### src/rtl/fwd_hazard_ctrl.sv
// Forwarding select, load-use stall and flush control at the ID->EX boundary.
// Tracks DEPTH in-flight destinations and registers resolved operands into EX.
module fwd_hazard_ctrl #(
    parameter int DATA_W   = 32,
    parameter int ADDR_W   = 5,
    parameter int DEPTH    = 3,
    parameter int LOAD_LAT = 1,
    localparam int SEL_W   = $clog2(DEPTH + 1)
) (
    input  logic                    clock,
    input  logic                    reset,
    input  logic                    id_valid,
    input  logic [ADDR_W-1:0]       id_rs1,
    input  logic [ADDR_W-1:0]       id_rs2,
    input  logic                    id_rs1_used,
    input  logic                    id_rs2_used,
    input  logic [ADDR_W-1:0]       id_rd,
    input  logic                    id_we,
    input  logic                    id_is_load,
    input  logic                    ex_flush,
    input  logic [DATA_W-1:0]       rf_rs1_data,
    input  logic [DATA_W-1:0]       rf_rs2_data,
    input  logic [DEPTH*DATA_W-1:0] stage_data,
    output logic                    id_stall,
    output logic                    ex_valid,
    output logic [DATA_W-1:0]       ex_op1,
    output logic [DATA_W-1:0]       ex_op2,
    output logic [SEL_W-1:0]        ex_sel1,
    output logic [SEL_W-1:0]        ex_sel2,
    output logic [15:0]             stall_cnt
);

    typedef struct packed {
        logic              valid;
        logic [ADDR_W-1:0] rd;
        logic              we;
        logic              ld;
    } ent_t;

    ent_t ent_q [DEPTH];
    ent_t ent_d [DEPTH];

    logic              ex_valid_q, ex_valid_d;
    logic [DATA_W-1:0] ex_op1_q, ex_op1_d;
    logic [DATA_W-1:0] ex_op2_q, ex_op2_d;
    logic [SEL_W-1:0]  ex_sel1_q, ex_sel1_d;
    logic [SEL_W-1:0]  ex_sel2_q, ex_sel2_d;
    logic [15:0]       stall_cnt_q, stall_cnt_d;

    logic [ADDR_W-1:0] src  [2];
    logic              used [2];
    logic [DATA_W-1:0] rfd  [2];
    logic [DATA_W-1:0] op   [2];
    logic [SEL_W-1:0]  sel  [2];
    logic              hz   [2];
    logic              raw_stall;
    logic              advance;

    assign src[0]  = id_rs1;
    assign src[1]  = id_rs2;
    assign used[0] = id_rs1_used;
    assign used[1] = id_rs2_used;
    assign rfd[0]  = rf_rs1_data;
    assign rfd[1]  = rf_rs2_data;

    // Scan oldest to youngest so the lowest matching entry wins.
    always_comb begin
        for (int s = 0; s < 2; s++) begin
            op[s]  = (src[s] == '0) ? '0 : rfd[s];
            sel[s] = '0;
            hz[s]  = 1'b0;
            for (int k = DEPTH - 1; k >= 0; k--) begin
                if (ent_q[k].valid && ent_q[k].we && used[s] &&
                    src[s] != '0 && ent_q[k].rd == src[s]) begin
                    op[s]  = stage_data[k*DATA_W +: DATA_W];
                    sel[s] = SEL_W'(k + 1);
                    hz[s]  = ent_q[k].ld && (k < LOAD_LAT);
                end
            end
        end
    end

    assign raw_stall = hz[0] | hz[1];
    assign id_stall  = id_valid & raw_stall & ~ex_flush;
    assign advance   = ~id_stall & ~ex_flush;

    always_comb begin
        for (int k = 1; k < DEPTH; k++) begin
            ent_d[k] = ent_q[k-1];
        end
        ent_d[0]    = '0;
        ex_valid_d  = 1'b0;
        ex_op1_d    = ex_op1_q;
        ex_op2_d    = ex_op2_q;
        ex_sel1_d   = ex_sel1_q;
        ex_sel2_d   = ex_sel2_q;
        stall_cnt_d = stall_cnt_q;
        if (advance) begin
            ent_d[0]   = '{valid: id_valid, rd: id_rd, we: id_we, ld: id_is_load};
            ex_valid_d = id_valid;
            ex_op1_d   = op[0];
            ex_op2_d   = op[1];
            ex_sel1_d  = sel[0];
            ex_sel2_d  = sel[1];
        end
        if (id_stall && stall_cnt_q != 16'hFFFF) begin
            stall_cnt_d = stall_cnt_q + 16'd1;
        end
    end

    always_ff @(posedge clock or posedge reset) begin
        if (reset) begin
            for (int k = 0; k < DEPTH; k++) begin
                ent_q[k] <= '0;
            end
            ex_valid_q  <= 1'b0;
            ex_op1_q    <= '0;
            ex_op2_q    <= '0;
            ex_sel1_q   <= '0;
            ex_sel2_q   <= '0;
            stall_cnt_q <= '0;
        end else begin
            for (int k = 0; k < DEPTH; k++) begin
                ent_q[k] <= ent_d[k];
            end
            ex_valid_q  <= ex_valid_d;
            ex_op1_q    <= ex_op1_d;
            ex_op2_q    <= ex_op2_d;
            ex_sel1_q   <= ex_sel1_d;
            ex_sel2_q   <= ex_sel2_d;
            stall_cnt_q <= stall_cnt_d;
        end
    end

    assign ex_valid  = ex_valid_q;
    assign ex_op1    = ex_op1_q;
    assign ex_op2    = ex_op2_q;
    assign ex_sel1   = ex_sel1_q;
    assign ex_sel2   = ex_sel2_q;
    assign stall_cnt = stall_cnt_q;

endmodule

### config.mk
export PLATFORM = ihp-sg13g2
export DESIGN_NAME = fwd_hazard_ctrl
export DESIGN_NICKNAME = d
export VERILOG_FILES = /design/src/rtl/fwd_hazard_ctrl.sv
export SDC_FILE = /design/constraint.sdc
export NUM_CORES = 1
export LEC_CHECK = 0
export BUFFER_PORTS_ARGS = -buffer_cell sg13g2_buf_2
export CORE_MARGIN = 35
export CORE_UTILIZATION = 35
export CTS_BUF_LIST = sg13g2_buf_4 sg13g2_buf_8
export CTS_CLUSTER_DIAMETER = 60
export DETAILED_ROUTE_END_ITERATION = 10
export PLACE_DENSITY_LB_ADDON = 0.2
export SLEW_MARGIN = 20
export SYNTH_ARGS = -nofsm -noshare
export SYNTH_HDL_FRONTEND = slang
export SYNTH_SLANG_ARGS = --single-unit
### constraint.sdc
create_clock -name clock -period 2.55 [get_ports clock]
set_input_delay 0.3825 -clock clock [delete_from_list [all_inputs] [get_ports clock]]
set_output_delay 0.3825 -clock clock [all_outputs]
set_load 0.01 [all_outputs]
==> Word level (Yosys, flattened, before mapping) <==
Index checks and enable logic that the tools add are counted.
{ "classes": {"order_cmp": 0, "reduce_logical": 26, "div": 0, "n_addsub": 1, "bitwise_logic": 6, "n_mul": 0, "eq_ne": 7, "muxes": 18, "shifts": 0} }
{ "op_table": {"columns": ["op", "n"], "rows": [
  ["32-bit two-way mux", 8],
  ["5-bit == test", 6],
  ["1-bit logical AND", 22],
  ["16-bit by 1-bit adder with 16-bit output, second input constant", 1],
  ["16-bit != test, second input constant", 1],
  ["2-bit two-way mux", 6],
  ["5-bit zero test", 2],
  ["5-bit nonzero test", 2],
  ["8-bit two-way mux", 1],
  ["1-bit AND", 3],
  ["1-bit two-way mux", 3],
  ["1-bit NOT", 2],
  ["1-bit OR", 1]
]} }
{ "totals": {"ram_bits": 0, "in_bits": 183, "latchBits": 0, "ff_bits": 107, "mem_count": 0, "mem_bits_ro": 0, "wordCells": 74, "out_inout_bits": 86} }

==> Longest topological paths before layout <==
Gate-level depths: netlist (run 1).
{ "depth": {"depth_word": 11, "ltp_mapped": 10, "depth_no_buf": 6} }

==> Worst setup path before layout (run 1) <==
No wires, ideal clock.
{ "synth_path": {"path_kind": "input to register", "startpoint": "in id_rs1[4]", "endpoint": "reg ex_op1_q[23] (netlist: ex_op1[23])", "slack_ns": 0.966, "arrival_ns": 1.468, "setup_ns": 0.117, "stages": 9, "path_cell_list": "nor4_2 -> a221oi_1 -> buf_4 -> a221oi_1 -> buf_8 -> buf_16 -> a21oi_2 -> a221oi_1 -> a21o_1"} }
{ "synth_via": {"elab_chain_cells": 9, "elab_cells_between_ends": 21} }
{ "synth_rtl": {"columns": ["item", "line", "rtl"], "rows": [
  ["from (decl)", "13", "input logic [ADDR_W-1:0] id_rs1,"],
  ["5-bit nonzero test", "74", "src[s] != '0 && ent_q[k].rd == src[s]) begin"],
  ["1-bit logical AND", "73", "if (ent_q[k].valid && ent_q[k].we && used[s] &&"],
  ["1-bit logical AND", "74", null],
  ["1-bit two-way mux", "73", null],
  ["1-bit OR", "83", "assign raw_stall = hz[0] | hz[1];"],
  ["1-bit AND (2 in series)", "84", "assign id_stall = id_valid & raw_stall & ~ex_flush;"],
  ["1-bit NOT", "85", "assign advance = ~id_stall & ~ex_flush;"],
  ["1-bit AND", "85", null],
  ["to (signal assigned)", "127", "ex_op1_q <= ex_op1_d;"],
  ["to (decl)", "44", "logic [DATA_W-1:0] ex_op1_q, ex_op1_d;"]
]} }
Several ways; a longest one is shown, not always the timed one.
A chain may end at the register's enable or synchronous reset.

==> Worst setup path in the final report (run 1) <==
{ "layout_path": {"startpoint": "in id_rs1[0]", "endpoint": "reg ex_op1_q[16] (netlist: ex_op1[16])"} }
Same word-level chain as after synthesis.

==> impl_metrics.json, run 1 <==
{
  "crit_path_frequent_cell": "buf_1",
  "synth_ff_type": "dfrbpq_1",
  "slowest_stage": "and4_1",
  "die_h_um": 263,
  "htreeDepth": 4,
  "gr-total-overflow": 0,
  "area_growth_pct": 22.3,
  "leakage_uw": 1.35,
  "p_per_area_nw_per_um2": 239,
  "clock-sinks": 106,
  "drv_fanout": 1,
  "yosysSeqAreaShare": 0.397,
  "post-route-util": 0.439,
  "avgSynthCellArea_um2": 17.2,
  "die_area_um2": 69400,
  "grt_max_degree": 17,
  "vdd_drop_max_mv": 8.45,
  "initial_core_util": 0.359,
  "antennaDiodeCount": 0,
  "io_pins": 269,
  "gp_congestion": 0.607,
  "finalCriticalPeriod_ns": 1.97,
  "antenna_found_initial": 0,
  "fin_cells": 1103,
  "max_cap_viol_count": 0,
  "worstPathArrival_ns": 2.09,
  "hold_path_class": "register to register",
  "status": "finished, violations left",
  "regToRegSetupSlack_ns": 0.61,
  "cp-end-kind": "register",
  "clockBufferDepth": 2,
  "rsz0062_at_grt": "false",
  "portBuffers": 268,
  "grt_use_metal4": 0.00159,
  "viasPerCell": 6.65,
  "taps": 0,
  "dp_hpwl_um": 39200,
  "yosysUniqueCellTypes": 32,
  "drt_wl_total_um": 46500,
  "cp.required_ns": 2.67,
  "core_area_um2": 36500,
  "netlist_area_um2": 13100,
  "track_usage": 0.0855,
  "yosys.area_share.simple": 0.192,
  "fin_skew_ns": 0.00760,
  "relSlewSlack": 0.804,
  "clkTransAtPathRegs_ns": 0.03,
  "grt_pass1_wl_um": 64600,
  "post_cts_resize_count": 0,
  "ys_ff_latch": 106,
  "postPlaceCellArea_um2": 15600,
  "violations": "fanout limit",
  "first_iter_violations": 493,
  "cts_root_buffer": "buf_8",
  "synth_xor_area_frac": 0.0443,
  "drc": 0,
  "finalNetCount": 1282,
  "gr-usage-metal2": 0.187,
  "setup.worst_path.start_class": "input port",
  "whs_ns": 0.207,
  "placement_rows": 50,
  "hold_violations": 0,
  "grtUsagemetal3": 0.156,
  "drive_gt1_frac": 0.302,
  "cts_setup_buffers": 0,
  "fin_crit_sh": 0.772,
  "crit_type": "input port to register",
  "yosys_warnings": 1,
  "tns_ns": 0,
  "vias": 7331,
  "numPlacedInstances": 1080,
  "hold_buffers": 0,
  "cp_cell_sequence": "buf_2 -> xor2_1 -> nor4_2 -> and4_1 -> buf_1 -> buf_1 -> buf_1 -> a21oi_2 -> a221oi_1 -> a21o_1",
  "synth_comb_area_leader": "compound AO/OA/AOI/OAI gates",
  "grt.busiest_layer": "Metal2",
  "setup_viol": 0,
  "worst_pin_slew_ns": 0.492,
  "maxSlewViolCount": 0,
  "die_w_um": 263,
  "postSynthCellCount": 762,
  "max_freq_mhz": 508,
  "clk_latency_ns": 0.24,
  "synth_compound_gate_area_share": 0.223,
  "worstPathMaxFanout": 8,
  "wire_per_inst_um": 42.1,
  "antenna_left": 0,
  "cts_buffers": 17,
  "muxShareOfSynthArea": 0.0513,
  "cts_tree": "built",
  "syn_nets": 945,
  "grt_pass1_vias": 7775,
  "final_area_um2": 16000,
  "critical-path-max-stage-delay_ns": 0.33,
  "firstDrtPassIters": 6
}
==> metal layers <==
layer | vias up | wire (um)
Metal4 | 5 | 1180
Metal3 | 192 | 23600
Metal1 | 3616 | -
Metal2 | 3518 | 21700
Metal5 | - | 47
==> logic make-up after synthesis <==
family / after synthesis
XOR/XNOR: 40
AO/OA/AOI/OAI: 215
multiplexers: 37
AND/OR/NAND/NOR: 233
buffers and inverters: 131
flip-flops: 106
==> path summary, 6_finish.rpt <==
path	from	endpoint	cells past startpoint
max reg2reg	ent_d[10]$_DFF_PP0_	ex_op1[16]$_DFFE_PP0P_	9
min	ent_d[9]$_DFF_PP0_	ent_d[1]$_DFF_PP0_	0
max	id_rs1[0]	ex_op1[16]$_DFFE_PP0P_	10
min in group asynchronous	reset	ex_op2[27]$_DFFE_PP0P_	2
max in group asynchronous	reset	ent_q[7]$_DFF_PP0_	4
min reg2reg	ent_d[9]$_DFF_PP0_	ent_d[1]$_DFF_PP0_	0
==> power breakdown <==
group          switching, uW  internal [uW]  total [uW]
clock network            448            494         943
logic                    265            228         494
registers               42.0           2350        2390
total                    755           3070        3830
==> per-stage QoR <==
stage	power, uW	setup slack, ns
floorplan	2630	0.138
global placement	2900	0.399
detailed placement	2910	0.387
CTS	3850	0.619
global route	3960	0.477
finish	3830	0.581
==> cells in the final DEF (no fill, tap or decap), drive strengths merged <==
cell	count
buf	425
dfrbpq	106
a221oi	102
a21o	69
inv	47
nand2	47
a21oi	42
nand3	40
mux2	37
and3	36
and4	33
nand3b	33
xor2	30
and2	11
xnor2	10
nor4	9
nor2	7
nand4	4
or2	4
nor3	4
nand2b	3
a22oi	1
o21ai	1
or3	1
nor2b	1
==> final cells by class <==
class                   instances  area, um^2
repair buffers                408        3480
clock buffers                  17         401
multi-input cells             525        6690
fillers                      2309       20500
clock inverters                 6        32.7
flip-flops and latches        106        5190
inverters                      41         223
==> Yosys cell counts, types with 3 or more instances <==
master,number,share of area
and3_1,36,0.035
nand3_1,40,0.028
nand3b_1,33,0.032
a21o_1,69,0.067
mux2_1,37,0.051
and4_1,33,0.037
buf_4,15,0.017
or2_1,4,0.0028
dfrbpq_1,106,0.40
xor2_1,30,0.033
nor3_1,4,0.0028
a21oi_2,31,0.034
nand4_1,4,0.0033
buf_1,40,0.022
a221oi_1,102,0.11
buf_16,3,0.010
a21oi_1,11,0.0076
buf_8,4,0.0072
nand2b_1,3,0.0021
inv_1,41,0.017
nor4_1,6,0.0050
buf_2,28,0.019
nand2_1,46,0.025
and2_1,11,0.0076
xnor2_1,10,0.011
nor4_2,3,0.0050
nor2_1,7,0.0039
==> critical path: cells and delay by family <==
kind | cells | cell delay, ns
and+or+nand+nor | 2 | 0.50
buffers and inverters | 4 | 0.72
xor gates and xnor gates | 1 | 0.11
AOI/OAI and AO/OA | 3 | 0.35
==> sequential cells by signal, summed over array words and instances (netlist names) <==
name / flops
ex_sel2: 2
ent_d: 15
ex_op2: 32
ex_op1: 32
ex_sel1: 2
stall_cnt: 16
ent_q: 7
Note: power is estimated with default switching activity, not from simulation.
==> inputs of run 2 (changes only) <==
==> constraint.sdc (replaced) <==
create_clock -name clock -period 1.81 [get_ports clock]
set_input_delay 0.2715 -clock clock [delete_from_list [all_inputs] [get_ports clock]]
set_output_delay 0.2715 -clock clock [all_outputs]
set_load 0.01 [all_outputs]
==> run 2 against run 1 <==
Net effect: the flow still finishes with violations (fanout limit); core utilization grew 2.4 points; final cell count rose by 2.2%; sequential share of layout area fell by 1.7 points; design area increased by 5.4%; clock-buffer cell count stayed put; sequential power up 41%; worst setup slack got worse by 0.44 ns; critical path depth did not move; first-iteration DRC count is 14% higher; power is 42% higher; die area unchanged; flip-flop and latch count stayed put; critical path type is now register to register; critical endpoint is now ex_op2[16]$_DFFE_PP0P_; largest power group unchanged; highest routed layer unchanged.
==> impl_metrics.json, run 2 (same netlist as run 1, synthesis figures left out) <==
{
  "rsz0062_at_grt": "false",
  "viasPerCell": 6.53,
  "critical-path-max-stage-delay_ns": 0.24,
  "nFillCells": 2222,
  "grt_pass1_wl_um": 66100,
  "gr-total-overflow": 0,
  "cts_buffers": 17,
  "io_pins": 269,
  "drc": 0,
  "portBuffers": 268,
  "violations": "fanout limit",
  "cts_root_buffer": "buf_8",
  "finalNetCount": 1306,
  "hold_violations": 0,
  "first_iter_violations": 563,
  "clkTransAtPathRegs_ns": 0.03,
  "worstPathArrival_ns": 1.79,
  "antennaDiodeCount": 0,
  "drv_fanout": 1,
  "r2r_start": "ent_d[4]$_DFF_PP0_",
  "drt_wl_total_um": 47200,
  "max_cap_viol_count": 0,
  "worstPathMaxFanout": 8,
  "dp_hpwl_um": 39900,
  "area_growth_pct": 28.8,
  "grt_pass1_vias": 8014,
  "cp-end-kind": "register",
  "p_per_area_nw_per_um2": 323,
  "p_comb_frac": 0.135,
  "wire_per_inst_um": 41.9,
  "fin_crit_sh": 0.920,
  "power_frac_seq": 0.618,
  "htreeDepth": 4,
  "power.switching_uw": 1080,
  "firstDrtPassIters": 4,
  "final_common_cell": "buf_2",
  "drive_gt1_frac": 0.351,
  "fin_ws_ns": 0.144,
  "hold_buffers": 0,
  "setup_viol": 0,
  "crit_type": "register to register",
  "placement_rows": 50,
  "grt_max_degree": 17,
  "antenna_left": 0,
  "leakage_uw": 1.33,
  "clockBufferDepth": 2,
  "finalCriticalPeriod_ns": 1.67,
  "tns_ns": 0,
  "place_ws_ns": -0.0559,
  "cts_tree": "built",
  "worst_pin_slew_ns": 0.408,
  "p_int_uw": 4360,
  "vias": 7356,
  "hold_path_class": "input port to register",
  "switching_share": 0.199,
  "initial_core_util": 0.359,
  "antenna_found_initial": 0,
  "final_cell_mix": "297 x buf_2, 106 x dfrbpq_1, 102 x a221oi_1",
  "final_area_um2": 16900,
  "gp_congestion": 0.607,
  "taps": 0,
  "status": "finished, violations left",
  "setup.worst_path.start_class": "register",
  "vdd_drop_max_mv": 5.50,
  "post-route-util": 0.463,
  "relSlewSlack": 0.837,
  "die_area_um2": 69400,
  "die_h_um": 263,
  "cts_setup_buffers": 0,
  "max_freq_mhz": 600,
  "track_usage": 0.0871,
  "clockPowerShare": 0.246,
  "fin_skew_ns": 0.0112,
  "fin_cells": 1127,
  "cp_cell_sequence": "xor2_1 -> nor4_1 -> buf_2 -> buf_1 -> a22oi_1 -> buf_4 -> buf_1 -> nand3b_1 -> a221oi_1 -> a21o_1",
  "core_area_um2": 36500,
  "worstHoldStart": "id_rd[1]",
  "die_w_um": 263,
  "cp.required_ns": 1.93,
  "numPlacedInstances": 1104,
  "crit_path_frequent_cell": "buf_1",
  "maxSlewViolCount": 0,
  "postPlaceCellArea_um2": 16400,
  "worstSetupStartpoint": "ent_d[4]$_DFF_PP0_",
  "post_cts_resize_count": 0,
  "clk_latency_ns": 0.24,
  "slowest_stage": "a22oi_1",
  "clock-sinks": 106
}
## run 2: changes by cell type in the layout (fill, tap and decap cells not counted), sizes merged
cell / previous run / this run
buf: 425 / 449
## run 2: worst paths after layout
path | depth (start not counted) | slack, ns | end
max | 10 | 0.14 | ex_op2[16]$_DFFE_PP0P_
min | 2 | 0.18 | ent_d[11]$_DFF_PP0_
max reg2reg | 10 | 0.14 | ex_op2[16]$_DFFE_PP0P_
min reg2reg | 0 | 0.21 | ent_d[1]$_DFF_PP0_
max in group asynchronous | 4 | 1.05 | ex_sel2[0]$_DFFE_PP0P_
min in group asynchronous | 3 | 0.44 | ent_d[2]$_DFF_PP0_
## run 2: power groups by stage
stage               registers (uW)  logic, uW  clock network, uW
global placement              3400        732                  0
CTS                           3370        740               1380
finish                        3370        737               1340
floorplan                     3410        287                  0
global route                  3380        798               1460
detailed placement            3400        737                  0
## run 2: final cells by class
type,count,area [um^2],area share
inverters,41,225,0.0133
repair buffers,432,4330,0.257
flip-flops and latches,106,5190,0.308
multi-input cells,525,6690,0.396
clock buffers,17,401,0.0238
clock inverters,6,32.7,0.00194
## run 2: per-layer routing
layer | routed length, um | part of all wire | up-vias | global-route usage
Metal5 | 30 | 0.00064 | - | 0
Metal4 | 1380 | 0.029 | 2 | 0.00362
Metal3 | 24300 | 0.52 | 174 | 0.162
Metal2 | 21400 | 0.45 | 3514 | 0.185
Metal1 | - | - | 3666 | -
## run 2: metrics by stage
stage | power [uW] | hold WS [ns]
3_5_place_dp | 4140 | 0.198
2_1_floorplan | 3700 | 0.193
5_1_grt | 5640 | 0.145
4_1_cts | 5480 | 0.153
3_3_place_gp | 4130 | 0.195
6_report | 5450 | 0.181
## run 2: critical path: cells and delay by family, from the launching register on
family,cells,cell delay [ns]
buffers and inverters,4,0.55
AO/OA/AOI/OAI,3,0.49
flip-flops,1,0.21
AND/OR/NAND/NOR,2,0.16
XOR/XNOR,1,0.13
==> inputs of run 3 (changes only) <==
==> constraint.sdc (replaced) <==
create_clock -name clock -period 1.9 [get_ports clock]
set_input_delay 0.285 -clock clock [delete_from_list [all_inputs] [get_ports clock]]
set_output_delay 0.285 -clock clock [all_outputs]
set_load 0.01 [all_outputs]
==> run 3 against run 2 <==
Net effect: the flow still finishes with violations (fanout limit); worst hold slack improved by 0.011 ns; worst setup slack gained 0.076 ns; non-clock buffer count shrank 4; first-iteration DRC count fell by 31%; core utilization fell by 0.85 points; flip-flop and latch count is the same; register-to-register slack better by 0.08 ns; final cell count fell by 0.35%.
==> impl_metrics.json, run 3 (same netlist as run 1, synthesis figures left out) <==
{
  "status": "finished, violations left",
  "violations": "fanout limit",
  "clock-sinks": 106,
  "clockBufferDepth": 2,
  "core_area_um2": 36500,
  "die_area_um2": 69400,
  "r2r_cells": 9,
  "p_comb_frac": 0.132,
  "setup.worst_path.start_class": "register",
  "nFillCells": 2269,
  "hold_path_class": "input port to register",
  "finalNetCount": 1302,
  "cp.required_ns": 2.02,
  "seq_area_um2": 5190,
  "io_pins": 269,
  "die_h_um": 263,
  "clockPowerShare": 0.249,
  "cts_root_buffer": "buf_8",
  "tns_ns": 0,
  "hold_buffers": 0,
  "finalCriticalPeriod_ns": 1.68,
  "multi_input_area_um2": 6690,
  "maxSlewViolCount": 0,
  "max_freq_mhz": 595,
  "initial_core_util": 0.359,
  "first_iter_violations": 389,
  "dp_hpwl_um": 39600,
  "wire_per_inst_um": 42.0,
  "portBuffers": 268,
  "htreeDepth": 4,
  "gp_congestion": 0.605,
  "taps": 0,
  "worst_pin_slew_ns": 0.408,
  "final_common_cell": "buf_2",
  "drc": 0,
  "vias": 7482,
  "viasPerCell": 6.66,
  "clk_latency_ns": 0.24,
  "fin_skew_ns": 0.0107,
  "rsz0062_at_grt": "false",
  "leakage_uw": 1.33,
  "cp-end-kind": "register",
  "fin_crit_sh": 0.884,
  "grt_pass1_wl_um": 65700,
  "max_cap_viol_count": 0,
  "p_per_area_nw_per_um2": 313,
  "grt_pass1_vias": 8001,
  "antenna_left": 0,
  "crit_type": "register to register",
  "clkTransAtPathRegs_ns": 0.03,
  "hold_violations": 0,
  "power_frac_seq": 0.619,
  "cts_buffers": 17,
  "worstPathArrival_ns": 1.80,
  "p_int_uw": 4140,
  "drv_fanout": 1,
  "worstPathMaxFanout": 8,
  "post-route-util": 0.454,
  "firstDrtPassIters": 4,
  "cts_setup_buffers": 0,
  "relSlewSlack": 0.837,
  "final_cell_mix": "303 x buf_2, 106 x dfrbpq_1, 102 x a221oi_1",
  "hold_path_depth": 2,
  "setup_viol": 0,
  "gr-total-overflow": 0,
  "power.switching_uw": 1040,
  "grt_max_degree": 17,
  "vdd_drop_max_mv": 5.57,
  "area_growth_pct": 26.5,
  "drive_gt1_frac": 0.340,
  "antennaDiodeCount": 0,
  "die_w_um": 263,
  "post_cts_resize_count": 0,
  "antenna_found_initial": 0,
  "cts_tree": "built",
  "switching_share": 0.200,
  "track_usage": 0.0866,
  "placement_rows": 50,
  "drt_wl_total_um": 47200
}
run 3: cell types whose count changed in the layout (fill, tap and decap cells not counted), sizes merged:
cell	change
buf	-4
run 3: layout make-up:
cell class,instances,share of cell area
multi-input combinational,525,0.404
timing repair buffer,428,0.243
sequential,106,0.313
clock inverter,6,0.00197
clock buffer,17,0.0242
inverter,41,0.0136
run 3: worst paths after layout:
path,from,end,slack [ns]
worst max-delay path,ent_d[6]$_DFF_PP0_,ex_op2[14]$_DFFE_PP0P_,0.22
worst min-delay path,id_rd[4],ent_d[14]$_DFF_PP0_,0.19
worst max register to register,ent_d[6]$_DFF_PP0_,ex_op2[14]$_DFFE_PP0P_,0.22
worst min register to register,ent_d[9]$_DFF_PP0_,ent_d[1]$_DFF_PP0_,0.21
max in group asynchronous,reset,ent_d[6]$_DFF_PP0_,1.05
min in group asynchronous,reset,ex_op1[26]$_DFFE_PP0P_,0.32
run 3: stage by stage:
stage	setup slack [ns]	hold slack, ns	total power [uW]	instances	instance area, um^2
5_1_grt	0.0691	0.159	5350	1123	16600
2_1_floorplan	0.413	0.193	3520	762	13100
3_5_place_dp	0.0117	0.196	3930	1100	16100
4_1_cts	0.212	0.162	5210	1123	16600
3_3_place_gp	-0.00196	0.197	3920	1100	16100
6_report	0.221	0.192	5180	1123	16600
run 3: power groups by stage:
stage	sequential (uW)	clock, uW	combinational, uW
floorplan	3250	0	273
global placement	3240	0	684
detailed placement	3240	0	688
CTS	3210	1310	691
global route	3220	1390	747
finish	3210	1290	684
run 3: metal layers:
layer   routed length [um]  vias up  GRT usage
Metal1                   -     3663          -
Metal2               21600     3630      0.185
Metal3               24500      185      0.162
Metal4                1050        4   0.000613
Metal5                  16        -          0
run 3: critical path, cell delays in order, from the launching register on:
cell	delay, ns
dfrbpq_1	0.20
xor2_1	0.11
nor4_1	0.15
buf_1	0.15
buf_2	0.15
buf_1	0.20
and3_1	0.16
a221oi_1	0.09
a221oi_1	0.23
a21o_1	0.12
